The PDK used here is ASAP7 with modified .lib files: the timing, capacitance and power values were changed, while the .lef, .gds and wire RC files are unchanged. All results below are for the modified .lib, and differ from what the original PDK gives.

## src/rtl/noc_pkg.sv

```systemverilog
// Shared NOC byte type, NOP encoding and FSM state types for the fan-out switch.
package noc_pkg;

  localparam logic       NOP_CTL  = 1'b1;
  localparam logic [7:0] NOP_DATA = 8'h00;

  typedef struct packed {
    logic       ctl;
    logic [7:0] data;
  } noc_byte_t;

  localparam noc_byte_t NOC_NOP = '{ctl: NOP_CTL, data: NOP_DATA};

  typedef enum logic [1:0] {IDLE, GOT_CMD, ROUTE} req_st_t;
  typedef enum logic       {WAIT, STORE}          cap_st_t;
  typedef enum logic       {A_IDLE, A_SEND}       arb_st_t;

  function automatic logic is_nop(input noc_byte_t b);
    return (b.ctl == NOP_CTL) && (b.data == NOP_DATA);
  endfunction

  // A command byte is any ctl=1 byte that is not a NOP.
  function automatic logic is_cmd(input noc_byte_t b);
    return (b.ctl == NOP_CTL) && (b.data != NOP_DATA);
  endfunction

endpackage

```

## src/rtl/noc_rsp_buf.sv

```systemverilog
// Per-device response buffer: packet-aware capture into a FIFO, completed
// packet count for the arbiter, and a sticky overflow flag.
module noc_rsp_buf
  import noc_pkg::*;
#(
  parameter int unsigned DEPTH = 16
) (
  input  logic      clk,
  input  logic      reset,
  input  noc_byte_t rsp,
  input  logic      pop,
  input  logic      pkt_done,
  output noc_byte_t head,
  output logic      empty,
  output logic      has_pkt,
  output logic      ovf
);

  localparam int unsigned AW       = $clog2(DEPTH);
  localparam logic [AW:0] CNT_FULL = (AW + 1)'(DEPTH);

  noc_byte_t     mem [DEPTH];
  logic [AW-1:0] wr_ptr;
  logic [AW-1:0] rd_ptr;
  logic [AW:0]   count;
  logic [AW:0]   pkt_cnt;
  cap_st_t       st;
  logic          full;
  logic          wr_req;
  logic          wr_en;
  logic          rd_en;
  logic          term;

  // Decode write/read requests and FIFO status.
  always_comb begin
    empty   = (count == '0);
    full    = (count == CNT_FULL);
    has_pkt = (pkt_cnt != '0);
    wr_req  = (st == STORE) || is_cmd(rsp);
    term    = (st == STORE) && is_nop(rsp);
    wr_en   = wr_req && !full;
    rd_en   = pop && !empty;
    head    = mem[rd_ptr];
  end

  // FIFO storage, no reset needed.
  always_ff @(posedge clk) begin
    if (wr_en) mem[wr_ptr] <= rsp;
  end

  // Capture FSM, pointers, occupancy, packet count and overflow flag.
  // A terminator dropped on a full FIFO still closes the packet.
  always_ff @(posedge clk or posedge reset) begin
    if (reset) begin
      st      <= WAIT;
      wr_ptr  <= '0;
      rd_ptr  <= '0;
      count   <= '0;
      pkt_cnt <= '0;
      ovf     <= 1'b0;
    end else begin
      if ((st == WAIT) && is_cmd(rsp)) st <= STORE;
      else if (term)                   st <= WAIT;
      if (wr_en) wr_ptr <= wr_ptr + 1'b1;
      if (rd_en) rd_ptr <= rd_ptr + 1'b1;
      count   <= count + {{AW{1'b0}}, wr_en} - {{AW{1'b0}}, rd_en};
      pkt_cnt <= pkt_cnt + {{AW{1'b0}}, term} - {{AW{1'b0}}, pkt_done};
      if (wr_req && full) ovf <= 1'b1;
    end
  end

endmodule

```

## src/rtl/noc_switch_n.sv

```systemverilog
// NOC fan-out switch: one upstream port to NDEV device ports. Requests are
// routed by destination ID through a 2-stage delay line; buffered device
// responses are merged upstream by a packet-granular round-robin arbiter.
module noc_switch_n
  import noc_pkg::*;
#(
  parameter int unsigned NDEV    = 4,
  parameter logic [7:0]  BASE_ID = 8'h40,
  parameter int unsigned DEPTH   = 16
) (
  input  logic              clk,
  input  logic              reset,
  input  logic              to_ctl,
  input  logic [7:0]        to_data,
  output logic              from_ctl,
  output logic [7:0]        from_data,
  output logic [NDEV-1:0]   dev_to_ctl,
  output logic [8*NDEV-1:0] dev_to_data,
  input  logic [NDEV-1:0]   dev_from_ctl,
  input  logic [8*NDEV-1:0] dev_from_data,
  output logic              bad_dest,
  output logic [NDEV-1:0]   ovf
);

  localparam int unsigned PW    = (NDEV > 1) ? $clog2(NDEV) : 1;
  localparam logic [7:0]  NDEV8 = 8'(NDEV);

  noc_byte_t   req_in;
  noc_byte_t   d1;
  noc_byte_t   d2;
  req_st_t     req_st;
  logic [7:0]  dest_q;
  logic [7:0]  dest_off;
  logic [7:0]  id_off;
  logic        route_ok;

  noc_byte_t       head [NDEV];
  logic [NDEV-1:0] empty;
  logic [NDEV-1:0] has_pkt;
  logic [NDEV-1:0] pop;
  logic [NDEV-1:0] pkt_done;
  arb_st_t         arb_st;
  logic [PW-1:0]   ptr;
  logic [PW-1:0]   grant_q;
  logic [PW-1:0]   cur;
  logic            active;
  logic            term;
  int unsigned     idx;
  noc_byte_t       from_q;

  // Request delay line, destination capture and bad-destination flag.
  always_ff @(posedge clk or posedge reset) begin
    if (reset) begin
      d1       <= NOC_NOP;
      d2       <= NOC_NOP;
      req_st   <= IDLE;
      dest_q   <= BASE_ID;
      bad_dest <= 1'b0;
    end else begin
      d1 <= req_in;
      d2 <= d1;
      case (req_st)
        IDLE, ROUTE: if (is_cmd(req_in)) req_st <= GOT_CMD;
        GOT_CMD: begin
          if (!req_in.ctl) begin
            req_st <= ROUTE;
            dest_q <= req_in.data;
            if (id_off >= NDEV8) bad_dest <= 1'b1;
          end
        end
        default: req_st <= IDLE;
      endcase
    end
  end

  // Steer the delayed byte to the addressed port; every other port sees NOP.
  always_comb begin
    req_in      = {to_ctl, to_data};
    id_off      = req_in.data - BASE_ID;
    dest_off    = dest_q - BASE_ID;
    route_ok    = (dest_off < NDEV8);
    dev_to_ctl  = {NDEV{NOP_CTL}};
    dev_to_data = '0;
    for (int unsigned i = 0; i < NDEV; i++) begin
      if (route_ok && (dest_off == 8'(i))) begin
        dev_to_ctl[i]         = d2.ctl;
        dev_to_data[8*i +: 8] = d2.data;
      end
    end
  end

  for (genvar g = 0; g < NDEV; g++) begin : g_buf
    noc_byte_t rsp;

    // Pack the device response lane into a NOC byte.
    always_comb rsp = {dev_from_ctl[g], dev_from_data[8*g +: 8]};

    noc_rsp_buf #(.DEPTH(DEPTH)) u_buf (
      .clk      (clk),
      .reset    (reset),
      .rsp      (rsp),
      .pop      (pop[g]),
      .pkt_done (pkt_done[g]),
      .head     (head[g]),
      .empty    (empty[g]),
      .has_pkt  (has_pkt[g]),
      .ovf      (ovf[g])
    );
  end

  // Round-robin grant search from ptr while idle; locked grant while sending.
  // An empty FIFO mid-packet (terminator was dropped) also ends the packet.
  always_comb begin
    cur    = grant_q;
    active = 1'b0;
    idx    = 0;
    if (arb_st == A_SEND) begin
      active = 1'b1;
    end else begin
      for (int unsigned k = 0; k < NDEV; k++) begin
        idx = (32'(ptr) + k) % NDEV;
        if (!active && has_pkt[idx]) begin
          active = 1'b1;
          cur    = PW'(idx);
        end
      end
    end
    term     = empty[cur] || is_nop(head[cur]);
    pop      = '0;
    pkt_done = '0;
    if (active) begin
      pop[cur]      = !empty[cur];
      pkt_done[cur] = term;
    end
  end

  // Arbiter state, rotation pointer and registered upstream output.
  always_ff @(posedge clk or posedge reset) begin
    if (reset) begin
      arb_st  <= A_IDLE;
      ptr     <= '0;
      grant_q <= '0;
      from_q  <= NOC_NOP;
    end else begin
      from_q <= NOC_NOP;
      if (active) begin
        if (!empty[cur]) from_q <= head[cur];
        grant_q <= cur;
        if (term) begin
          arb_st <= A_IDLE;
          ptr    <= (cur == PW'(NDEV - 1)) ? '0 : cur + 1'b1;
        end else begin
          arb_st <= A_SEND;
        end
      end
    end
  end

  // Drive upstream response pins from the output register.
  always_comb begin
    from_ctl  = from_q.ctl;
    from_data = from_q.data;
  end

endmodule

```

## config.mk

```make
export PLATFORM = asap7
export DESIGN_NAME = noc_switch_n
export DESIGN_NICKNAME = d
export VERILOG_FILES = /design/src/rtl/noc_pkg.sv /design/src/rtl/noc_rsp_buf.sv /design/src/rtl/noc_switch_n.sv
export SDC_FILE = /design/constraint.sdc
export NUM_CORES = 1
export LEC_CHECK = 0
export ABC_AREA = 1
export ABC_CLOCK_PERIOD_IN_PS = 755
export BUFFER_PORTS_ARGS = -buffer_cell BUFx2_ASAP7_75t_R
export CAP_MARGIN = 25
export CORE_MARGIN = 1.5
export CORE_UTILIZATION = 45
export CORNER = WC
export CTS_CLUSTER_SIZE = 20
export DETAILED_ROUTE_END_ITERATION = 10
export PLACE_DENSITY = 0.7
export SKIP_CTS_REPAIR_TIMING = 1
export SLEW_MARGIN = 20
export SYNTH_ARGS = -nofsm -noshare
export SYNTH_HDL_FRONTEND = slang
export SYNTH_HIERARCHICAL = 1
export SYNTH_MINIMUM_KEEP_SIZE = 0
export SYNTH_SLANG_ARGS = --single-unit
export WC_NLDM_LIB_FILES = /design/modified/asap7sc7p5t_AO_RVT_SS_nldm_211120.lib /design/modified/asap7sc7p5t_INVBUF_RVT_SS_nldm_220122.lib /design/modified/asap7sc7p5t_OA_RVT_SS_nldm_211120.lib /design/modified/asap7sc7p5t_SIMPLE_RVT_SS_nldm_211120.lib /design/modified/asap7sc7p5t_SEQ_RVT_SS_nldm_220123.lib
```

## constraint.sdc

```tcl
# times in ps, capacitances in fF
create_clock -name clk -period 755 [get_ports clk]
set_input_delay 75.5 -clock clk [delete_from_list [all_inputs] [get_ports clk]]
set_output_delay 75.5 -clock clk [all_outputs]
set_load 1 [all_outputs]
```

## asap7_excerpts/config.mk

```make
# From asap7/config.mk (excerpt)
# The design's config.mk overrides what is set with ?=.
export DONT_USE_CELLS          = *x1p*_ASAP7* *xp*_ASAP7*
export DONT_USE_CELLS          += SDF* ICG*
export MIN_ROUTING_LAYER       ?= M2
export MIN_CLK_ROUTING_LAYER   ?= M4
export MAX_ROUTING_LAYER       ?= M7
```

## asap7_excerpts/tech.lef

```lef
# From asap7/lef/asap7_tech_1x_201209.lef (excerpt)
LAYER M1
  TYPE ROUTING ;
  DIRECTION VERTICAL ;
  PITCH 0.036 ;
  WIDTH 0.018 ;
END M1
LAYER M2
  TYPE ROUTING ;
  DIRECTION HORIZONTAL ;
  WIDTH 0.018 ;
  PITCH 0.045 0.036 ;
END M2
LAYER M3
  TYPE ROUTING ;
  DIRECTION VERTICAL ;
  PITCH 0.036 ;
  WIDTH 0.018 ;
END M3
LAYER M4
  TYPE ROUTING ;
  DIRECTION HORIZONTAL ;
  PITCH 0.048 ;
  WIDTH 0.024 ;
END M4
LAYER M5
  TYPE ROUTING ;
  DIRECTION VERTICAL ;
  PITCH 0.048 ;
  WIDTH 0.024 ;
END M5
LAYER M6
  TYPE ROUTING ;
  DIRECTION HORIZONTAL ;
  PITCH 0.064 ;
  WIDTH 0.032 ;
END M6
LAYER M7
  TYPE ROUTING ;
  DIRECTION VERTICAL ;
  PITCH 0.064 ;
  WIDTH 0.032 ;
  TYPE ROUTING ;
  DIRECTION VERTICAL ;
END M7
# From asap7/lef/asap7sc7p5t_28_R_1x_220121a.lef (excerpt)
SITE asap7sc7p5t
  CLASS CORE ;
  SIZE 0.054 BY 0.270 ;
END asap7sc7p5t
```

## asap7_excerpts/setRC.tcl

```tcl
# From asap7/setRC.tcl (excerpt)
# Resistance in kohm and capacitance in fF, per um of wire. Final timing uses extracted values instead.
set_layer_rc -layer M2 -resistance 4.62311E-02 -capacitance 1.84542E-01
set_layer_rc -layer M3 -resistance 3.63251E-02 -capacitance 1.53955E-01
set_layer_rc -layer M4 -resistance 2.03083E-02 -capacitance 1.89434E-01
set_layer_rc -layer M5 -resistance 1.93005E-02 -capacitance 1.71593E-01
set_layer_rc -layer M6 -resistance 1.18619E-02 -capacitance 1.76146E-01
set_layer_rc -layer M7 -resistance 1.25311E-02 -capacitance 1.47030E-01
set_wire_rc -signal -resistance 3.23151E-02 -capacitance 1.73323E-01
set_wire_rc -clock -resistance 5.13971E-02 -capacitance 1.44549E-01
```

## asap7_excerpts/modified/cells.lib

```liberty
/* modified .lib: these are not the original PDK's values */
/* An excerpt, not the whole library; the values are the modified ones that the flow read. It holds,
   for a selection of cell families, the type with the most instances after synthesis (run 1). It
   also covers part of the worst setup path after synthesis (run 1). Delay tables are given for some
   arcs of that path, cut to the rows and columns near its slews and loads. Where several tables fit
   an arc's edges, the slowest sets its delay; tables that set no delay on this path are left out.
   Further tables are examples, with their first few index points only. Units and nominal
   conditions, the same in each file, are given once. Everything else is left out. */
/* /design/modified/asap7sc7p5t_AO_RVT_SS_nldm_211120.lib (modified) */
library (asap7sc7p5t_AO_RVT_SS_nldm_211120) {
  delay_model : table_lookup;
  capacitive_load_unit (1,ff);
  leakage_power_unit : "1pW";
  time_unit : "1ps";
  voltage_unit : "1V";
  input_threshold_pct_fall : 50;
  input_threshold_pct_rise : 50;
  nom_voltage : 0.63;
  output_threshold_pct_fall : 50;
  output_threshold_pct_rise : 50;
  slew_lower_threshold_pct_fall : 10;
  slew_lower_threshold_pct_rise : 10;
  slew_upper_threshold_pct_fall : 90;
  slew_upper_threshold_pct_rise : 90;
  lu_table_template (delay_template_7x7_x1) {
    variable_1 : input_net_transition;
    variable_2 : total_output_net_capacitance;
  }
  power_lut_template (power_template_7x7_x1) {
    variable_1 : input_transition_time;
    variable_2 : total_output_net_capacitance;
  }
  cell (AOI211x1_ASAP7_75t_R) {
    area : 0.17496;
    pin (Y) {
      direction : output;
      function : "(!A1 * !B * !C) + (!A2 * !B * !C)";
      max_capacitance : 46.08;
      timing () {
        related_pin : "B";
        timing_sense : negative_unate;
        timing_type : combinational;
        when : "(!A1 * A2 * !C)";
        cell_rise (delay_template_7x7_x1) {
          index_1 ("20, 40");
          index_2 ("2.88, 5.76");
          values ( \
            "23.5265, 38.2658", \
            "25.9993, 40.8222" \
          );
        }
      }
    }
    pin (A1) {
      direction : input;
      capacitance : 0.79116;
      rise_capacitance : 0.788459;
      fall_capacitance : 0.79116;
    }
    pin (A2) {
      direction : input;
      capacitance : 0.876576;
      rise_capacitance : 0.866695;
      fall_capacitance : 0.876576;
    }
    pin (B) {
      direction : input;
      capacitance : 0.852921;
      rise_capacitance : 0.843837;
      fall_capacitance : 0.852921;
    }
    pin (C) {
      direction : input;
      capacitance : 0.940585;
      rise_capacitance : 0.940585;
      fall_capacitance : 0.93762;
    }
  }
  cell (AOI21x1_ASAP7_75t_R) {
    area : 0.11664;
    leakage_power () {
      value : 2080.09;
    }
    pin (Y) {
      direction : output;
      function : "(!A1 * !B) + (!A2 * !B)";
      max_capacitance : 23.04;
      internal_power () {
        related_pin : "B";
        when : "(!A1 * !A2)";
        rise_power (power_template_7x7_x1) {
          index_1 ("5, 10");
          index_2 ("0.36, 0.72");
          values ( \
            "0.218711, 0.221389", \
            "0.214941, 0.216362" \
          );
        }
      }
    }
    pin (A1) {
      direction : input;
      capacitance : 1.07063;
      rise_capacitance : 1.06164;
      fall_capacitance : 1.07063;
    }
    pin (A2) {
      direction : input;
      capacitance : 0.920766;
      rise_capacitance : 0.920766;
      fall_capacitance : 0.918427;
    }
    pin (B) {
      direction : input;
      capacitance : 1.109;
      rise_capacitance : 1.109;
      fall_capacitance : 1.10681;
    }
  }
}
/* /design/modified/asap7sc7p5t_INVBUF_RVT_SS_nldm_220122.lib (modified) */
library (asap7sc7p5t_INVBUF_RVT_SS_nldm_211120) {
  lu_table_template (delay_template_7x7_x1) {
    variable_1 : input_net_transition;
    variable_2 : total_output_net_capacitance;
  }
  power_lut_template (power_template_7x7_x1) {
    variable_1 : input_transition_time;
    variable_2 : total_output_net_capacitance;
  }
  cell (BUFx2_ASAP7_75t_R) {
    area : 0.0729;
    leakage_power () {
      value : 3488.92;
    }
    pin (Y) {
      direction : output;
      function : "A";
      max_capacitance : 92.16;
      timing () {
        related_pin : "A";
        timing_sense : positive_unate;
        timing_type : combinational;
        cell_rise (delay_template_7x7_x1) {
          index_1 ("5, 10");
          index_2 ("2.88, 5.76, 11.52");
          values ( \
            "23.4668, 31.0987, 45.8574", \
            "24.9842, 32.5376, 47.3609" \
          );
        }
      }
    }
    pin (A) {
      direction : input;
      capacitance : 0.582475;
      rise_capacitance : 0.582475;
      fall_capacitance : 0.582331;
    }
  }
  cell (INVx1_ASAP7_75t_R) {
    area : 0.04374;
    leakage_power () {
      value : 1520.39;
    }
    pin (Y) {
      direction : output;
      function : "!A";
      max_capacitance : 46.08;
      timing () {
        related_pin : "A";
        timing_sense : negative_unate;
        timing_type : combinational;
        cell_rise (delay_template_7x7_x1) {
          index_1 ("5, 10, 20, 40");
          index_2 ("0.72, 1.44, 2.88, 5.76, 11.52");
          values ( \
            "7.7501, 11.4062, 18.6254, 33.0052, 61.7111", \
            "9.13029, 12.8116, 20.0391, 34.3985, 63.0927", \
            "11.8638, 15.6225, 22.8662, 37.2087, 65.8988", \
            "15.7308, 20.9244, 28.7865, 43.1705, 71.7735" \
          );
        }
      }
      internal_power () {
        related_pin : "A";
        rise_power (power_template_7x7_x1) {
          index_1 ("5, 10");
          index_2 ("0.72, 1.44");
          values ( \
            "0.0651973, 0.0662038", \
            "0.0633336, 0.0647682" \
          );
        }
      }
    }
    pin (A) {
      direction : input;
      capacitance : 0.729245;
      rise_capacitance : 0.729245;
      fall_capacitance : 0.728421;
    }
  }
}
/* /design/modified/asap7sc7p5t_OA_RVT_SS_nldm_211120.lib (modified) */
library (asap7sc7p5t_OA_RVT_SS_nldm_211120) {
  lu_table_template (delay_template_7x7_x1) {
    variable_1 : input_net_transition;
    variable_2 : total_output_net_capacitance;
  }
  cell (OA21x2_ASAP7_75t_R) {
    area : 0.10206;
    leakage_power () {
      value : 3144.56;
    }
    pin (Y) {
      direction : output;
      function : "(A1 * B) + (A2 * B)";
      max_capacitance : 92.16;
    }
    pin (A1) {
      direction : input;
      capacitance : 0.661776;
      rise_capacitance : 0.655747;
      fall_capacitance : 0.661776;
    }
    pin (A2) {
      direction : input;
      capacitance : 0.700372;
      rise_capacitance : 0.700372;
      fall_capacitance : 0.699367;
    }
    pin (B) {
      direction : input;
      capacitance : 0.685774;
      rise_capacitance : 0.685774;
      fall_capacitance : 0.677956;
    }
  }
  cell (OAI22x1_ASAP7_75t_R) {
    area : 0.1458;
    pin (Y) {
      direction : output;
      function : "(!A1 * !A2) + (!B1 * !B2)";
      max_capacitance : 46.08;
      timing () {
        related_pin : "B2";
        timing_sense : negative_unate;
        timing_type : combinational;
        when : "(A1 * !A2 * !B1)";
        cell_fall (delay_template_7x7_x1) {
          index_1 ("40, 80, 160, 320");
          index_2 ("0.72, 1.44, 2.88");
          values ( \
            "16.7298, 19.8967, 25.5032", \
            "21.4879, 25.4535, 32.2062", \
            "27.867, 33.2358, 42.0242", \
            "35.9933, 43.4255, 55.6061" \
          );
        }
      }
    }
    pin (A1) {
      direction : input;
      capacitance : 1.27242;
      rise_capacitance : 1.26226;
      fall_capacitance : 1.27242;
    }
    pin (A2) {
      direction : input;
      capacitance : 1.45098;
      rise_capacitance : 1.45098;
      fall_capacitance : 1.44839;
    }
    pin (B1) {
      direction : input;
      capacitance : 1.16122;
      rise_capacitance : 1.16122;
      fall_capacitance : 1.15799;
    }
    pin (B2) {
      direction : input;
      capacitance : 1.33963;
      rise_capacitance : 1.33963;
      fall_capacitance : 1.32538;
    }
  }
}
/* /design/modified/asap7sc7p5t_SIMPLE_RVT_SS_nldm_211120.lib (modified) */
library (asap7sc7p5t_SIMPLE_RVT_SS_nldm_211120) {
  lu_table_template (delay_template_7x7_x1) {
    variable_1 : input_net_transition;
    variable_2 : total_output_net_capacitance;
  }
  cell (AND2x2_ASAP7_75t_R) {
    area : 0.08748;
    leakage_power () {
      value : 2371.38;
    }
    pin (Y) {
      direction : output;
      function : "(A * B)";
      max_capacitance : 92.16;
      timing () {
        related_pin : "B";
        timing_sense : positive_unate;
        timing_type : combinational;
        cell_fall (delay_template_7x7_x1) {
          index_1 ("10, 20, 40");
          index_2 ("1.44, 2.88");
          values ( \
            "24.4081, 28.2176", \
            "27.304, 31.1116", \
            "33.1369, 36.8748" \
          );
        }
      }
    }
    pin (A) {
      direction : input;
      capacitance : 0.56832;
      rise_capacitance : 0.56832;
      fall_capacitance : 0.555186;
    }
    pin (B) {
      direction : input;
      capacitance : 0.622793;
      rise_capacitance : 0.622158;
      fall_capacitance : 0.622793;
    }
  }
  cell (FAx1_ASAP7_75t_R) {
    area : 0.20412;
    leakage_power () {
      value : 3563.85;
    }
    pin (CON) {
      direction : output;
      function : "(!A * !B) + (!A * !CI) + (!B * !CI)";
      max_capacitance : 46.08;
      timing () {
        related_pin : "CI";
        timing_sense : negative_unate;
        timing_type : combinational;
        when : "(!A * B)";
        cell_rise (delay_template_7x7_x1) {
          index_1 ("10, 20");
          index_2 ("1.44, 2.88, 5.76");
          values ( \
            "35.7206, 52.7985, 86.7891", \
            "38.2137, 55.3774, 89.3292" \
          );
        }
      }
    }
    pin (SN) {
      direction : output;
      function : "(A * B * !CI) + (A * !B * CI) + (!A * B * CI) + (!A * !B * !CI)";
      max_capacitance : 46.08;
    }
    pin (A) {
      direction : input;
      capacitance : 1.93363;
      rise_capacitance : 1.93363;
      fall_capacitance : 1.92984;
    }
    pin (B) {
      direction : input;
      capacitance : 2.11574;
      rise_capacitance : 2.11456;
      fall_capacitance : 2.11574;
    }
    pin (CI) {
      direction : input;
      capacitance : 1.60551;
      rise_capacitance : 1.60022;
      fall_capacitance : 1.60551;
    }
  }
  cell (NAND2x1_ASAP7_75t_R) {
    area : 0.08748;
    leakage_power () {
      value : 1876.62;
    }
    pin (Y) {
      direction : output;
      function : "(!A) + (!B)";
      max_capacitance : 46.08;
      timing () {
        related_pin : "A";
        timing_sense : negative_unate;
        timing_type : combinational;
        cell_rise (delay_template_7x7_x1) {
          index_1 ("20, 40, 80");
          index_2 ("1.44, 2.88, 5.76");
          values ( \
            "15.3237, 21.0645, 32.4122", \
            "19.8512, 25.6916, 36.8152", \
            "26.8521, 34.3572, 46.1694" \
          );
        }
      }
    }
    pin (A) {
      direction : input;
      capacitance : 1.16537;
      rise_capacitance : 1.16537;
      fall_capacitance : 1.12445;
    }
    pin (B) {
      direction : input;
      capacitance : 1.1648;
      rise_capacitance : 1.16468;
      fall_capacitance : 1.1648;
    }
  }
  cell (NOR2x1_ASAP7_75t_R) {
    area : 0.08748;
    leakage_power () {
      value : 2569.81;
    }
    pin (Y) {
      direction : output;
      function : "(!A * !B)";
      max_capacitance : 46.08;
      timing () {
        related_pin : "A";
        timing_sense : negative_unate;
        timing_type : combinational;
        cell_rise (delay_template_7x7_x1) {
          index_1 ("5, 10");
          index_2 ("0.72, 1.44");
          values ( \
            "13.2475, 17.6651", \
            "14.798, 19.2483" \
          );
        }
      }
    }
    pin (A) {
      direction : input;
      capacitance : 0.921401;
      rise_capacitance : 0.89483;
      fall_capacitance : 0.921401;
    }
    pin (B) {
      direction : input;
      capacitance : 0.936541;
      rise_capacitance : 0.936541;
      fall_capacitance : 0.934852;
    }
  }
  cell (OR3x1_ASAP7_75t_R) {
    area : 0.08748;
    leakage_power () {
      value : 2103.05;
    }
    pin (Y) {
      direction : output;
      function : "(A) + (B) + (C)";
      max_capacitance : 46.08;
      timing () {
        related_pin : "A";
        timing_sense : positive_unate;
        timing_type : combinational;
        cell_fall (delay_template_7x7_x1) {
          index_1 ("10, 20");
          index_2 ("2.88, 5.76");
          values ( \
            "48.9041, 62.5346", \
            "50.8394, 64.4895" \
          );
        }
      }
    }
    pin (A) {
      direction : input;
      capacitance : 0.659015;
      rise_capacitance : 0.659015;
      fall_capacitance : 0.658127;
    }
    pin (B) {
      direction : input;
      capacitance : 0.613084;
      rise_capacitance : 0.605171;
      fall_capacitance : 0.613084;
    }
    pin (C) {
      direction : input;
      capacitance : 0.613709;
      rise_capacitance : 0.602988;
      fall_capacitance : 0.613709;
    }
  }
  cell (TIEHIx1_ASAP7_75t_R) {
    area : 0.04374;
    leakage_power () {
      value : 1.44451;
    }
    pin (H) {
      direction : output;
      function : "1";
    }
  }
  cell (XOR2x2_ASAP7_75t_R) {
    area : 0.16038;
    leakage_power () {
      value : 6253.91;
    }
    pin (Y) {
      direction : output;
      function : "(A * !B) + (!A * B)";
      max_capacitance : 92.16;
      timing () {
        related_pin : "A";
        timing_sense : negative_unate;
        timing_type : combinational;
        when : "B";
        cell_rise (delay_template_7x7_x1) {
          index_1 ("5, 10, 20");
          index_2 ("1.44, 2.88");
          values ( \
            "38.0484, 42.849", \
            "39.3499, 44.102", \
            "42.0098, 46.8051" \
          );
        }
      }
    }
    pin (A) {
      direction : input;
      capacitance : 1.19463;
      rise_capacitance : 1.10474;
      fall_capacitance : 1.19463;
    }
    pin (B) {
      direction : input;
      capacitance : 1.27063;
      rise_capacitance : 1.27063;
      fall_capacitance : 1.25934;
    }
  }
}
/* /design/modified/asap7sc7p5t_SEQ_RVT_SS_nldm_220123.lib (modified) */
library (asap7sc7p5t_SEQ_RVT_SS_nldm_220123) {
  lu_table_template (delay_template_7x7) {
    variable_1 : input_net_transition;
    variable_2 : total_output_net_capacitance;
  }
  power_lut_template (passive_power_template_7x1) {
    variable_1 : input_transition_time;
  }
  cell (DFFASRHQNx1_ASAP7_75t_R) {
    area : 0.37908;
    pin (QN) {
      direction : output;
      function : "IQN";
      max_capacitance : 46.08;
      timing () {
        related_pin : "CLK";
        timing_sense : non_unate;
        timing_type : rising_edge;
        cell_rise (delay_template_7x7) {
          index_1 ("5, 10");
          index_2 ("2.88, 5.76, 11.52");
          values ( \
            "49.4824, 60.8629, 80.6473", \
            "50.4274, 61.8074, 81.5934" \
          );
        }
      }
    }
    pin (CLK) {
      direction : input;
      capacitance : 0.585876;
      rise_capacitance : 0.585876;
      fall_capacitance : 0.585085;
    }
    pin (D) {
      direction : input;
      capacitance : 0.712545;
      rise_capacitance : 0.712545;
      fall_capacitance : 0.704286;
    }
    pin (RESETN) {
      direction : input;
      capacitance : 0.950434;
      rise_capacitance : 0.950434;
      fall_capacitance : 0.946439;
    }
    pin (SETN) {
      direction : input;
      capacitance : 1.38565;
      rise_capacitance : 1.38565;
      fall_capacitance : 1.38497;
    }
    ff (IQN,IQNN) {
      clear : "!SETN";
      clocked_on : "CLK";
      next_state : "!D";
      preset : "!RESETN";
    }
  }
  cell (DFFHQNx1_ASAP7_75t_R) {
    area : 0.2916;
    leakage_power () {
      value : 4155.68;
    }
    pin (QN) {
      direction : output;
      function : "IQN";
      max_capacitance : 46.08;
    }
    pin (CLK) {
      direction : input;
      capacitance : 0.602961;
      rise_capacitance : 0.602865;
      fall_capacitance : 0.602961;
      internal_power () {
        when : "(!D * !QN)";
        fall_power (passive_power_template_7x1) {
          index_1 ("5, 10");
          values ( \
            "0.306885, 0.305455" \
          );
        }
      }
    }
    pin (D) {
      direction : input;
      capacitance : 0.70838;
      rise_capacitance : 0.70838;
      fall_capacitance : 0.700187;
    }
    ff (IQN,IQNN) {
      clocked_on : "CLK";
      next_state : "!D";
    }
  }
}
```

(results with the modified .lib)
* Word level (Yosys, flattened, before mapping)
Memory sizes are Yosys's and may differ from the RTL's. Index checks and enable logic that the tools add are counted.
Storage, ports and cells: logic and storage cells 244, bits of input ports 47, output and inout bits 50, bits in writable memories 576, memories kept 4, flip-flop bits (word level) 123
Memory list:
- g_buf[0].u_buf.mem | words 16, width 9, read ports 1, clocked after memory_dff 0, write ports 1, line noc_rsp_buf.sv:22 | noc_byte_t mem [DEPTH];
- g_buf[1].u_buf.mem | words 16, width 9, read ports 1, clocked after memory_dff 0, write ports 1, line noc_rsp_buf.sv:22
- g_buf[2].u_buf.mem | words 16, width 9, read ports 1, clocked after memory_dff 0, write ports 1, line noc_rsp_buf.sv:22
- g_buf[3].u_buf.mem | words 16, width 9, read ports 1, clocked after memory_dff 0, write ports 1, line noc_rsp_buf.sv:22
Operators by class: add/sub/neg operators 30, equality and inequality tests 12, reductions and logical operators 84, order comparisons 9, muxes and demuxes 61, bitwise operators 8
Operator list (number):
- $logic_not A8 Y1 | 6
- $add A5 B1 Y5 | 8
- $reduce_bool A8 Y1 | 5
- $sub A5 B1 Y5 | 8
- $logic_and A1 B1 Y1 | 38
- $mux W9 | 4
- $mux W1 | 35
- $add A4 B1 Y4 const B | 8
- $mux W8 | 4
- $eq A5 B5 Y1 const B | 4
- $logic_not A5 Y1 | 4
- $reduce_bool A5 Y1 | 4
- $bmux W9 S2 | 1
- $eq A8 B2 Y1 const B | 2
- $mux W2 | 8
- $sub A8 B7 Y8 const B | 2
- $lt A2 B3 Y1 const B | 5
- $logic_not A1 Y1 | 12
- $bmux W1 S2 | 5
- $and A4 B4 Y4 | 2
- $eq A8 B1 Y1 const B | 1
- $ge A8 B3 Y1 const B | 1
- $lt A8 B3 Y1 const B | 1
- $mux W4 | 2
- 17 further kinds | 34

* Longest topological paths before layout
Gate-level depths: netlist (run 1).
depth after elaboration 27, gate-level depth with buffers 31, mapped depth without buffers 28

* By module
The synthesis (run 1) kept the hierarchy.
By module, submodules not included:
- noc_rsp_buf (g_buf[2].u_buf) | cells an instance 1026, area each 130.068 µm², sequential area each 49.572 µm², times used 1
- noc_rsp_buf (g_buf[1].u_buf) | cells an instance 1025, area each 129.966 µm², sequential area each 49.572 µm², times used 1
- noc_rsp_buf (g_buf[0].u_buf) | cells an instance 1021, area each 129.427 µm², sequential area each 49.572 µm², times used 1
- noc_rsp_buf (g_buf[3].u_buf) | cells an instance 994, area each 128.202 µm², sequential area each 49.572 µm², times used 1
- noc_switch_n | cells an instance 366, area each 46.408 µm², sequential area each 16.300 µm², times used 1

* Least setup slack after synthesis (run 1)
OpenSTA, ideal clock, no wires.
kind register -> register, from register g_buf[0].u_buf.pkt_cnt[2], to register g_buf[0].u_buf.count[4], buffers on the path 4, library setup time 17.2 ps, setup slack -11.2 ps, cell stages (with the launch flop) 31, data required time 737.8 ps, period minus slack after synthesis 766.2 ps, data arrival time 749.0 ps, cells stage by stage DFFASRHQNx1 -> NAND2x1 -> INVx1 -> NAND2x1 -> OR3x1 -> INVx1 -> NAND2x1 -> NAND2x1 -> NAND2x1 -> AOI211x1 -> AOI21x1 -> AO21x1 -> BUFx6f -> NAND2x2 -> AND2x4 -> AO22x1 -> AO21x2 -> NOR2x2 -> BUFx12f -> AND2x4 -> INVx1 -> AO21x1 -> BUFx2 -> AO21x1 -> BUFx2 -> NAND2x1 -> AND2x2 -> FAx1 -> OAI22x1 -> OA21x2 -> XOR2x2
On the way: cells in the longest elaborated chain, start to end 25, elaborated cells on any way between the ends 40, those cells by class add/sub: 1; order compare: 2; mux: 26; bitwise: 1; reduce/logical: 10
RTL lines:
- start: declaration | line noc_rsp_buf.sv:26 | logic [AW:0] pkt_cnt;
- start signal: assignment | line noc_rsp_buf.sv:67 | pkt_cnt <= pkt_cnt + {{AW{1'b0}}, term} - {{AW{1'b0}}, pkt_done};
- $reduce_bool A5 Y1 * | line noc_rsp_buf.sv:38 | has_pkt = (pkt_cnt != '0);
- net has_pkt[0] | line noc_switch_n.sv:39 | logic [NDEV-1:0] has_pkt;
- $bmux W1 S2 | line noc_switch_n.sv:122 | if (!active && has_pkt[idx]) begin
- $mux W1 (implied by the code) | line noc_switch_n.sv:122
- $mux W1 | line noc_switch_n.sv:122
- $mux W1 | line noc_switch_n.sv:117 | if (arb_st == A_SEND) begin
- $logic_not A1 Y1 | line noc_switch_n.sv:122
- $logic_and A1 B1 Y1 | line noc_switch_n.sv:122
- [... 11 more ...]
- $logic_and A1 B1 Y1 (implied by the code) | line noc_switch_n.sv:132 | pop[cur] = !empty[cur];
- $mux W1 (implied by the code) | line noc_switch_n.sv:132
- $demux W1 S2 | line noc_switch_n.sv:132
- $and A4 B4 Y4 (no source line)
- $mux W4 * | line noc_switch_n.sv:131 | if (active) begin
- net pop[0] | line noc_switch_n.sv:40 | logic [NDEV-1:0] pop;
- $logic_and A1 B1 Y1 * | line noc_rsp_buf.sv:42 | rd_en = pop && !empty;
- $sub A5 B1 Y5 * | line noc_rsp_buf.sv:66 | count <= count + {{AW{1'b0}}, wr_en} - {{AW{1'b0}}, rd_en};
- end signal: assignment | line noc_rsp_buf.sv:66
- end: declaration | line noc_rsp_buf.sv:25 | logic [AW:0] count;
Mark *: on every way through the listed nets, which the timed path passes. The rest lies on a longest branch. The select of a mux whose other input is x is not followed. A chain may end at the register's enable or synchronous reset.

* Final worst setup path (run 1)
from register g_buf[1].u_buf.pkt_cnt[3], to register g_buf[0].u_buf.count[4]
On the way: cells in the longest elaborated chain, start to end 25, elaborated cells on any way between the ends 40, those cells by class add/sub: 1; order compare: 2; mux: 26; bitwise: 1; reduce/logical: 10
RTL lines (line):
- start: declaration | noc_rsp_buf.sv:26
- start signal: assignment | noc_rsp_buf.sv:67
- $reduce_bool A5 Y1 * | noc_rsp_buf.sv:38
- net has_pkt[1] | noc_switch_n.sv:39
- $bmux W1 S2 | noc_switch_n.sv:122
- $mux W1 (implied by the code) | noc_switch_n.sv:122
- $mux W1 | noc_switch_n.sv:122
- $mux W1 | noc_switch_n.sv:117
- $logic_not A1 Y1 | noc_switch_n.sv:122
- $logic_and A1 B1 Y1 | noc_switch_n.sv:122
- [... 11 more ...]
- $logic_and A1 B1 Y1 (implied by the code) | noc_switch_n.sv:132
- $mux W1 (implied by the code) | noc_switch_n.sv:132
- $demux W1 S2 | noc_switch_n.sv:132
- $and A4 B4 Y4 (no source line)
- $mux W4 * | noc_switch_n.sv:131
- net pop[0] | noc_switch_n.sv:40
- $logic_and A1 B1 Y1 * | noc_rsp_buf.sv:42
- $sub A5 B1 Y5 * | noc_rsp_buf.sv:66
Marked as above.

* Cells and area after synthesis (run 1), for the excerpt's cell types
Cells by type:
- AOI21x1 | number 1222, total area 142.534 µm²
- INVx1 | number 723, total area 31.624 µm²
- DFFHQNx1 | number 576, total area 167.962 µm²
- NAND2x1 | number 207, total area 18.108 µm²
- BUFx2 | number 203, total area 14.799 µm²
- NOR2x1 | number 164, total area 14.347 µm²
- DFFASRHQNx1 | number 123, total area 46.627 µm²
- OR3x1 | number 60, total area 5.249 µm²
- OA21x2 | number 46, total area 4.695 µm²
- XOR2x2 | number 45, total area 7.217 µm²
- AND2x2 | number 28, total area 2.449 µm²
- FAx1 | number 8, total area 1.633 µm²
- AOI211x1 | number 8, total area 1.400 µm²
- TIEHIx1 | number 5, total area 0.219 µm²
- OAI22x1 | number 3, total area 0.437 µm²
- types not in the excerpt (27) | number 1011, total area 104.772 µm²
- total | number 4432, total area 564.071 µm²

* Worst setup path after synthesis (run 1), arc by arc
OpenSTA, ideal clock, no wires.
Launch: kind register -> register, clock arrival at the launching flip-flop 0.0 ps
Arc by arc:
- DFFASRHQNx1 | pins CLK to QN, edge in and out rise to rise, input slew 0.0 ps, fanout 5, load capacitance 4.56 fF, cell delay 55.2 ps, output arrival 55.2 ps
- NAND2x1 | pins A to Y, edge in and out rise to fall, input slew 43.2 ps, fanout 1, load capacitance 0.73 fF, cell delay 11.5 ps, output arrival 66.6 ps
- INVx1 | pins A to Y, edge in and out fall to rise, input slew 9.8 ps, fanout 2, load capacitance 2.10 fF, cell delay 16.1 ps, output arrival 82.7 ps
- NAND2x1 | pins B to Y, edge in and out rise to fall, input slew 26.1 ps, fanout 2, load capacitance 1.21 fF, cell delay 10.8 ps, output arrival 93.5 ps
- OR3x1 | pins A to Y, edge in and out fall to fall, input slew 12.6 ps, fanout 2, load capacitance 2.91 fF, cell delay 49.5 ps, output arrival 143.0 ps
- INVx1 | pins A to Y, edge in and out fall to rise, input slew 35.3 ps, fanout 2, load capacitance 3.57 fF, cell delay 30.8 ps, output arrival 173.9 ps
- NAND2x1 | pins B to Y, edge in and out rise to fall, input slew 44.8 ps, fanout 3, load capacitance 3.53 fF, cell delay 21.2 ps, output arrival 195.1 ps
- NAND2x1 | pins A to Y, edge in and out fall to rise, input slew 26.3 ps, fanout 2, load capacitance 2.33 fF, cell delay 20.3 ps, output arrival 215.4 ps
- NAND2x1 | pins A to Y, edge in and out rise to fall, input slew 27.6 ps, fanout 3, load capacitance 3.03 fF, cell delay 16.6 ps, output arrival 232.0 ps
- AOI211x1 | pins B to Y, edge in and out fall to rise, input slew 21.0 ps, fanout 3, load capacitance 3.14 fF, cell delay 25.0 ps, output arrival 256.9 ps
- AOI21x1 | pins B to Y, edge in and out rise to fall, input slew 42.9 ps, fanout 3, load capacitance 2.61 fF, cell delay 16.0 ps, output arrival 273.0 ps
- AO21x1 | pins A1 to Y, edge in and out fall to fall, input slew 17.8 ps, fanout 1, load capacitance 1.29 fF, cell delay 19.9 ps, output arrival 292.9 ps
- [... 7 more ...]
- AND2x4 | pins B to Y, edge in and out fall to fall, input slew 14.4 ps, fanout 1, load capacitance 0.73 fF, cell delay 21.8 ps, output arrival 468.0 ps
- INVx1 | pins A to Y, edge in and out fall to rise, input slew 8.0 ps, fanout 1, load capacitance 0.55 fF, cell delay 7.7 ps, output arrival 475.7 ps
- AO21x1 | pins B to Y, edge in and out rise to rise, input slew 9.3 ps, fanout 1, load capacitance 0.58 fF, cell delay 10.9 ps, output arrival 486.7 ps
- BUFx2 | pins A to Y, edge in and out rise to rise, input slew 8.5 ps, fanout 8, load capacitance 7.15 fF, cell delay 35.7 ps, output arrival 522.3 ps
- AO21x1 | pins B to Y, edge in and out rise to rise, input slew 44.2 ps, fanout 1, load capacitance 0.58 fF, cell delay 16.5 ps, output arrival 538.8 ps
- BUFx2 | pins A to Y, edge in and out rise to rise, input slew 8.4 ps, fanout 2, load capacitance 3.28 fF, cell delay 25.6 ps, output arrival 564.4 ps
- NAND2x1 | pins A to Y, edge in and out rise to fall, input slew 23.1 ps, fanout 2, load capacitance 1.82 fF, cell delay 12.5 ps, output arrival 576.9 ps
- AND2x2 | pins B to Y, edge in and out fall to fall, input slew 14.0 ps, fanout 1, load capacitance 1.61 fF, cell delay 26.0 ps, output arrival 602.9 ps
- FAx1 | pins CI to CON, edge in and out fall to rise, input slew 13.2 ps, fanout 3, load capacitance 3.31 fF, cell delay 58.7 ps, output arrival 661.6 ps
- OAI22x1 | pins B2 to Y, edge in and out rise to fall, input slew 114.4 ps, fanout 1, load capacitance 0.68 fF, cell delay 24.0 ps, output arrival 685.6 ps
- OA21x2 | pins B to Y, edge in and out fall to fall, input slew 25.3 ps, fanout 1, load capacitance 1.19 fF, cell delay 25.2 ps, output arrival 710.7 ps
- XOR2x2 | pins A to Y, edge in and out fall to rise, input slew 14.9 ps, fanout 1, load capacitance 0.71 fF, cell delay 38.2 ps, output arrival 749.0 ps
At the end point: data arrival time 749.0 ps, data required time 737.8 ps, setup slack -11.2 ps

(results with the modified .lib)
==> summary.txt, run 1 <==
Timing
  – Post-layout min period: 727 ps
  – Count of final setup violators: 0
  – Rel. slew slack: 20.5%
  – Slew Viols, Final: 0
  – Final hold violations: 0
  – Crit share post-route: 96.3%
  – Skew final: 14.9 ps
  – RSZ-0062 raised after global routing: no
  – Setup ws final: 28.2 ps
  – Fmax: 1.38 GHz
  – Post-Route Setup TNS: 0 ps
  – Worst Tran Pin Value: 254 ps

Logic synthesis
  – Post-Syn Area per Cell: 0.127 um2
  – Ranking of synthesized cells by area: DFFHQNx1 30%, AOI21x1 25%, AO21x1 9.6%
  – Register bit count reported by yosys: 699
  – Synth Cell Area: 564 um2
  – Cell variety after synth: 42
  – Synthesized instance count: 4,432
  – Synth Warn #: 36
  – Leading area contributor after synthesis: DFFHQNx1
  – Register area share after synthesis: 38.0%
  – Share of the synthesized area in the top cell type: 29.8%

Finish
  – Nets: 4,613
  – Area Growth Syn to Fin: 4.53%
  – Final instance area: 590 um2
  – Antenna Diode Count: 0
  – Layout cell share with drive strength beyond 1: 14.3%
  – Filler instances: 6,263

Worst hold path
  – Hold WC Path Type: input pin to flip-flop

Floorplan
  – Die height: 38.4 um
  – Ports: 97
  – Chip Width: 38.4 um
  – Core Region: 0.00124 mm2
  – Std-Cell Rows: 130
  – Initial core utilization: 45.4%
  – Die area: 0.00147 mm2

Route
  – Final WL: 11,600 um
  – Via count: 37,400
  – Wire length per cell: 2.36 um
  – Drt via density: 7.62
  – Drt initial violations: 659
  – DR pass1 iterations: 5
  – Antenna-violating nets left: 0
  – Post-route DRC violation count: 0

Outcome
  – Status: complete, no violations

Global routing
  – Number of global-route vias before repair: 32,700
  – GRT overflow: 0
  – Largest net degree at the start of global routing: 75
  – Global Route Usage Sum: 9.22%
  – Global-route wire length before repair: 17,800 um

Clock network
  – TritonCTS clock tree: done
  – Root Buffer: BUFx8
  – CTS sink count: 699
  – CTS buffer count: 42
  – Maximum buffer depth of the clock tree: 3
  – Clk pin slew, worst setup/hold paths: 23 ps
  – H-tree depth: 2
  – Worst skew pair latency: 117 ps

Power
  – Pwr dens: 8830 mW/mm2
  – Power, Total: 5.21 mW
  – Leakage power: 8510 nW
  – Worst VDD drop: 3880 uV

Critical path
  – R2R cell count: 27
  – Worst Setup End Kind: flip-flop
  – R2r setup slk: 28 ps
  – Reg2reg start: g_buf[1].u_buf/pkt_cnt[3]
  – Critical Path RT: 844 ps
  – Crit path from: g_buf[1].u_buf/pkt_cnt[3]
  – CP endpoint: g_buf[0].u_buf/count[4]
  – Crit path launch type: flip-flop
  – CP arrival: 815 ps
  – Crit Path Max Fanout: 8
  – Reg-to-reg endpoint: g_buf[0].u_buf/count[4]
  – Crit Path Category: flip-flop to flip-flop

Placed design
  – Port buffer count: 96
  – Placement Cell Area: 565 um2
  – Worst slack at placement: 2.30 ps
  – Final HPWL DP: 7670 um
  – Routability congestion estimate: 0.568

Run
  – Max-cap violations: 0
## routing by layer
layer / global-route usage (%) / wire length (um) / vias to the layer above
M2: 22.7 / 4540 / 21100
M1: - / - / 14500
M4: 1.42 / 1020 / 128
M3: 19.4 / 5860 / 1720
M7: 0 / 0 / -
M6: 0 / 0 / 0
M5: 1.10 / 171 / 0
## worst min-delay path by stage
stage,from,endpoint,depth (start not counted)
floorplan,d1[0],d2[0],1
global placement,d1[3],d2[3],1
detailed placement,d1[0],d2[0],1
CTS,to_data[6],d1[6],1
global route,to_data[2],dest_q[2],3
finish,to_data[2],dest_q[2],3
## synthesized netlist by cell type
cell and number:
AND3x1 18, NOR2x2 18, AND2x2 28, NAND3x2 5, AND2x4 27, TIEHIx1 5
XOR2x2 45, BUFx12f 25, OAI21x1 42, XNOR2x2 7, OR3x1 60, INVx5 5
AO22x1 24, INVx4 24, AO21x1 616, BUFx2 203, OA21x2 46, FAx1 8
AOI21x1 1222, BUFx6f 13, AO211x2 1, INVx1 723, NOR2x1 164, NAND2x1 207
AND4x1 2, AOI211x1 8, OR2x2 2, AOI22x1 2, BUFx3 64, DFFASRHQNx1 123
NAND3x1 13, OAI22x1 3, NOR3x1 1, NAND2x2 54, AO31x2 4, DFFHQNx1 576
AO32x1 6, INVx3 15, INVx2 17, BUFx4f 4, INVx8 1, AO21x2 1
## metrics by stage
step                      hold slack, ps  cells  util, %
final                               9.42   4914     47.5
after global routing                1.06   4914     47.5
after CTS                          -38.8   4828     46.8
after detailed placement            36.4   4754     45.5
after global placement              36.2   4745     45.4
after floorplan                     36.2   4550        -
## flip-flops by register name, summed over array words and instances, names as in the netlist, 2 cells and up
name                 flops
ptr                      2
d2                       9
g_buf.u_buf/count       20
dest_q                   8
d1                       9
g_buf.u_buf/st           4
grant_q                  2
req_st                   2
g_buf.u_buf/ovf          4
g_buf.u_buf/rd_ptr      16
g_buf.u_buf/pkt_cnt     20
g_buf.u_buf/mem        576
from_data                8
g_buf.u_buf/wr_ptr      16
## layout by cell type, fill, tap and decap left out, types with 28 or more instances in the layout
| cell | count |
|---|---|
| AOI21x1 | 1222 |
| INVx1 | 715 |
| AO21x1 | 615 |
| DFFHQNx1 | 576 |
| BUFx2 | 231 |
| NAND2x1 | 207 |
| NOR2x1 | 164 |
| DFFASRHQNx1 | 123 |
| TIEHIx1 | 123 |
| OR3x1 | 59 |
| NAND2x2 | 54 |
| OA21x2 | 46 |
| XOR2x2 | 45 |
| OAI21x1 | 42 |
| BUFx16f | 40 |
| AND2x2 | 28 |
## power by group
group | internal (mW) | switching (mW) | total [mW]
registers | 1.13 | 0.308 | 1.44
logic | 1.16 | 2.01 | 3.18
clock network | 0.217 | 0.369 | 0.587
total | 2.51 | 2.69 | 5.21
## layout make-up
class | count | area [um2] | area share (%)
multi-input combinational | 2634 | 284 | 48.1
tap | 326 | 9.51 | 1.61
clock inverter | 5 | 0.569 | 0.0964
tie | 123 | 5.38 | 0.912
clock buffer | 69 | 16.4 | 2.78
inverter | 785 | 36.6 | 6.21
sequential | 699 | 215 | 36.4
timing repair buffer | 273 | 23.0 | 3.91
## kinds of logic after synthesis
logic type / after synthesis / share of synthesized area (%)
buffers and inverters: 1094 / 11.7
AND/OR/NAND/NOR: 599 / 10.7
AO/OA/AOI/OAI: 1975 / 37.8
flip-flops: 699 / 38.0
other: 5 / 0.0388
XOR/XNOR: 52 / 1.48
adder cells (fa/ha/maj): 8 / 0.289
## worst max-delay path, cell delays in order (launching register included)
cell and delay [ps]:
DFFASRHQNx1 50, NAND2x1 10, INVx1 17, NAND2x1 12, OR3x1 47, INVx1 24
NAND2x1 20, NAND2x1 21, NAND2x1 18, AOI211x1 28, AOI21x1 13, NAND2x1 12
AOI21x1 21, NAND2x1 24, INVx1 18, AO22x1 22, AO21x2 29, NOR2x2 37
AND2x4 32, INVx1 9, AO21x2 31, NAND2x1 17, NAND2x1 14, AND2x2 27
FAx1 55, OAI22x1 24, OA21x2 25, XOR2x2 38
No activity file was read; power rests on OpenSTA's default activity.
==> run 2: changes to the inputs <==
--- a/config.mk
+++ b/config.mk
@@ -15,6 +15,7 @@
 export CTS_CLUSTER_SIZE = 20
 export DETAILED_ROUTE_END_ITERATION = 10
 export PLACE_DENSITY = 0.7
+export RECOVER_POWER = 25
 export SKIP_CTS_REPAIR_TIMING = 1
 export SLEW_MARGIN = 20
 export SYNTH_ARGS = -nofsm -noshare
(results with the modified .lib)
==> summary.txt, run 2 (same netlist as run 1, synthesis figures left out) <==
Timing
  – Fmax: 1.38 GHz (about the same)
  – RSZ-0062 raised after global routing: no
  – Skew final: 14.7 ps (-0.294 ps)
  – Post-Route Setup TNS: 0 ps (unchanged)
  – Worst Tran Pin Value: 329 ps (+75.2 ps)
  – Post-layout min period: 727 ps (-0.167 ps)
  – Slew Viols, Final: 24 (+24)
  – Setup ws final: 28.4 ps (+0.167 ps)
  – WHS: 5.00 ps (-4.42 ps)
  – Count of final setup violators: 0 (unchanged)
  – Crit share post-route: 96.2% (about the same)
  – Rel. slew slack: -2.96% (-23 points)
  – Final hold violations: 0 (unchanged)

Clock network
  – TritonCTS clock tree: done
  – Root Buffer: BUFx8
  – Worst skew pair latency: 117 ps (about the same)
  – H-tree depth: 2 (unchanged)
  – Maximum buffer depth of the clock tree: 3 (unchanged)
  – CTS buffer count: 42 (unchanged)
  – Clk pin slew, worst setup/hold paths: 23 ps (about the same)
  – CTS sink count: 699 (unchanged)

Finish
  – Largest regs: g_buf.u_buf/mem: 576 flops, g_buf.u_buf/count: 20 flops, g_buf.u_buf/pkt_cnt: 20 flops
  – Final instance area: 589 um2 (-0.19%)
  – Area Growth Syn to Fin: 4.34%
  – Biggest register: g_buf.u_buf/mem
  – Nets: 4,613 (unchanged)
  – Layout cell share with drive strength beyond 1: 14.1% (-0.28 points)
  – Fin cells: 4,914 (unchanged)
  – Number of flip-flops in the largest register: 576 (unchanged)
  – Antenna Diode Count: 0 (unchanged)
  – Commonest non-fill, non-tap cell in the layout: AOI21x1
  – Most frequent cells in the layout: 1,222 x AOI21x1, 720 x INVx1, 615 x AO21x1

Floorplan
  – Ports: 97 (unchanged)
  – Initial core utilization: 45.4% (unchanged)
  – Die area: 0.00147 mm2 (unchanged)
  – Die height: 38.4 um (unchanged)
  – Core Region: 0.00124 mm2 (unchanged)
  – Chip Width: 38.4 um (unchanged)
  – Std-Cell Rows: 130 (unchanged)

Critical path
  – Crit Path Max Fanout: 8 (unchanged)
  – Reg2reg start: g_buf[1].u_buf/pkt_cnt[3]
  – Reg-to-reg endpoint: g_buf[0].u_buf/count[4]
  – R2R cell count: 27 (unchanged)
  – Worst Setup End Kind: flip-flop
  – Critical Path RT: 844 ps (about the same)
  – Crit Path Category: flip-flop to flip-flop
  – Crit path launch type: flip-flop
  – R2r setup slk: 28 ps (about the same)
  – CP arrival: 816 ps (about the same)

Placed design
  – Placed insts: 4,754 (unchanged)
  – Worst slack at placement: 2.30 ps (unchanged)
  – Placement Cell Area: 565 um2 (unchanged)
  – Port buffer count: 96 (unchanged)
  – Routability congestion estimate: 0.568 (unchanged)
  – Final HPWL DP: 7670 um (unchanged)

Power
  – Leakage power: 8470 nW (-0.48%)
  – Pwr dens: 8840 mW/mm2 (about the same)
  – Worst VDD drop: 3890 uV (+0.12%)

Route
  – Drt via density: 7.64 (+0.34%)
  – Post-route DRC violation count: 0 (unchanged)
  – Antenna-violating nets left: 0 (unchanged)
  – Drt initial violations: 703 (+6.7%)
  – Final WL: 11,600 um (about the same)
  – DR pass1 iterations: 4 (-1)
  – Wire length per cell: 2.36 um (about the same)
  – Via count: 37,600 (+0.34%)

Run
  – Max-cap violations: 0 (unchanged)

Global routing
  – Number of global-route vias before repair: 32,700 (unchanged)
  – Global-route wire length before repair: 17,800 um (unchanged)
  – Largest net degree at the start of global routing: 75 (unchanged)
  – Global Route Usage Sum: 9.22% (unchanged)
  – GRT overflow: 0 (unchanged)

Worst hold path
  – Hold WC Path Type: input pin to asynchronous set/reset pin

Outcome
  – Status: complete, but fails checks
  – Violated checks: max-slew violations
==> run 2: cell types whose count changed in the layout (fill, tap and decap cells not counted), moves of 4 or more <==
cell | before | now
INVx1 | 715 | 720
INVx2 | 26 | 21
BUFx2 | 231 | 235
BUFx6f | 22 | 18
NOR2x1 | 164 | 168
NOR2x2 | 18 | 14
==> run 2: area by class of cell <==
class | instances | area [um2]
multi-input cells | 2634 | 283
inverters | 785 | 36.6
tie cells | 123 | 5.38
flip-flops and latches | 699 | 215
clock buffers | 69 | 16.4
well taps | 326 | 9.51
fillers | 6274 | 653
clock inverters | 5 | 0.569
repair buffers | 273 | 22.7
==> run 2: how the worst max path moves through the flow <==
stage | startpoint | endpoint | slack, ps | cells past startpoint
global placement | g_buf[0].u_buf/pkt_cnt[3] | g_buf[0].u_buf/count[4] | 12 | 28
finish | g_buf[1].u_buf/pkt_cnt[3] | g_buf[0].u_buf/count[4] | 28 | 27
global route | g_buf[0].u_buf/pkt_cnt[3] | g_buf[0].u_buf/count[4] | 0.8 | 27
CTS | g_buf[0].u_buf/pkt_cnt[3] | g_buf[0].u_buf/count[4] | -4 | 28
floorplan | g_buf[0].u_buf/pkt_cnt[2] | g_buf[0].u_buf/count[4] | 0.5 | 31
detailed placement | g_buf[0].u_buf/pkt_cnt[3] | g_buf[0].u_buf/count[4] | 2 | 28
==> run 2: where the power goes <==
part	total, mW	switching, mW	internal, mW
clock network	0.586	0.368	0.217
logic	3.17	2.01	1.16
registers	1.44	0.306	1.13
==> run 2: metal layers <==
metal / wire (um) / share of wire (%) / track usage (%) / vias up
M7: 0 / 0 / 0 / -
M2: 4520 / 39 / 22.7 / 21300
M1: - / - / - / 14500
M4: 1030 / 8.9 / 1.42 / 122
M5: 164 / 1.4 / 1.10 / 0
M3: 5870 / 51 / 19.4 / 1710
M6: 0 / 0 / 0 / 0
==> run 2: critical path, cell delays in order, from the launching register on <==
cell         delay [ps]
DFFASRHQNx1          50
NAND2x1              10
INVx1                17
NAND2x1              12
OR3x1                47
INVx1                24
NAND2x1              20
NAND2x1              20
NAND2x1              18
AOI211x1             28
AOI21x1              13
NAND2x1              12
AOI21x1              21
NAND2x1              24
INVx1                18
AO22x1               22
AO21x2               29
NOR2x2               37
AND2x4               32
INVx1                 8
AO21x2               31
NAND2x1              17
NAND2x1              14
AND2x2               27
FAx1                 55
OAI22x1              24
OA21x2               25
XOR2x2               39
==> run 2: through the flow <==
stage          util [%]  total power [mW]
2_1_floorplan         -              4.33
4_1_cts            46.8              5.20
6_report           47.4              5.20
3_5_place_dp       45.5              4.62
5_1_grt            47.4              5.43
3_3_place_gp       45.4              4.58
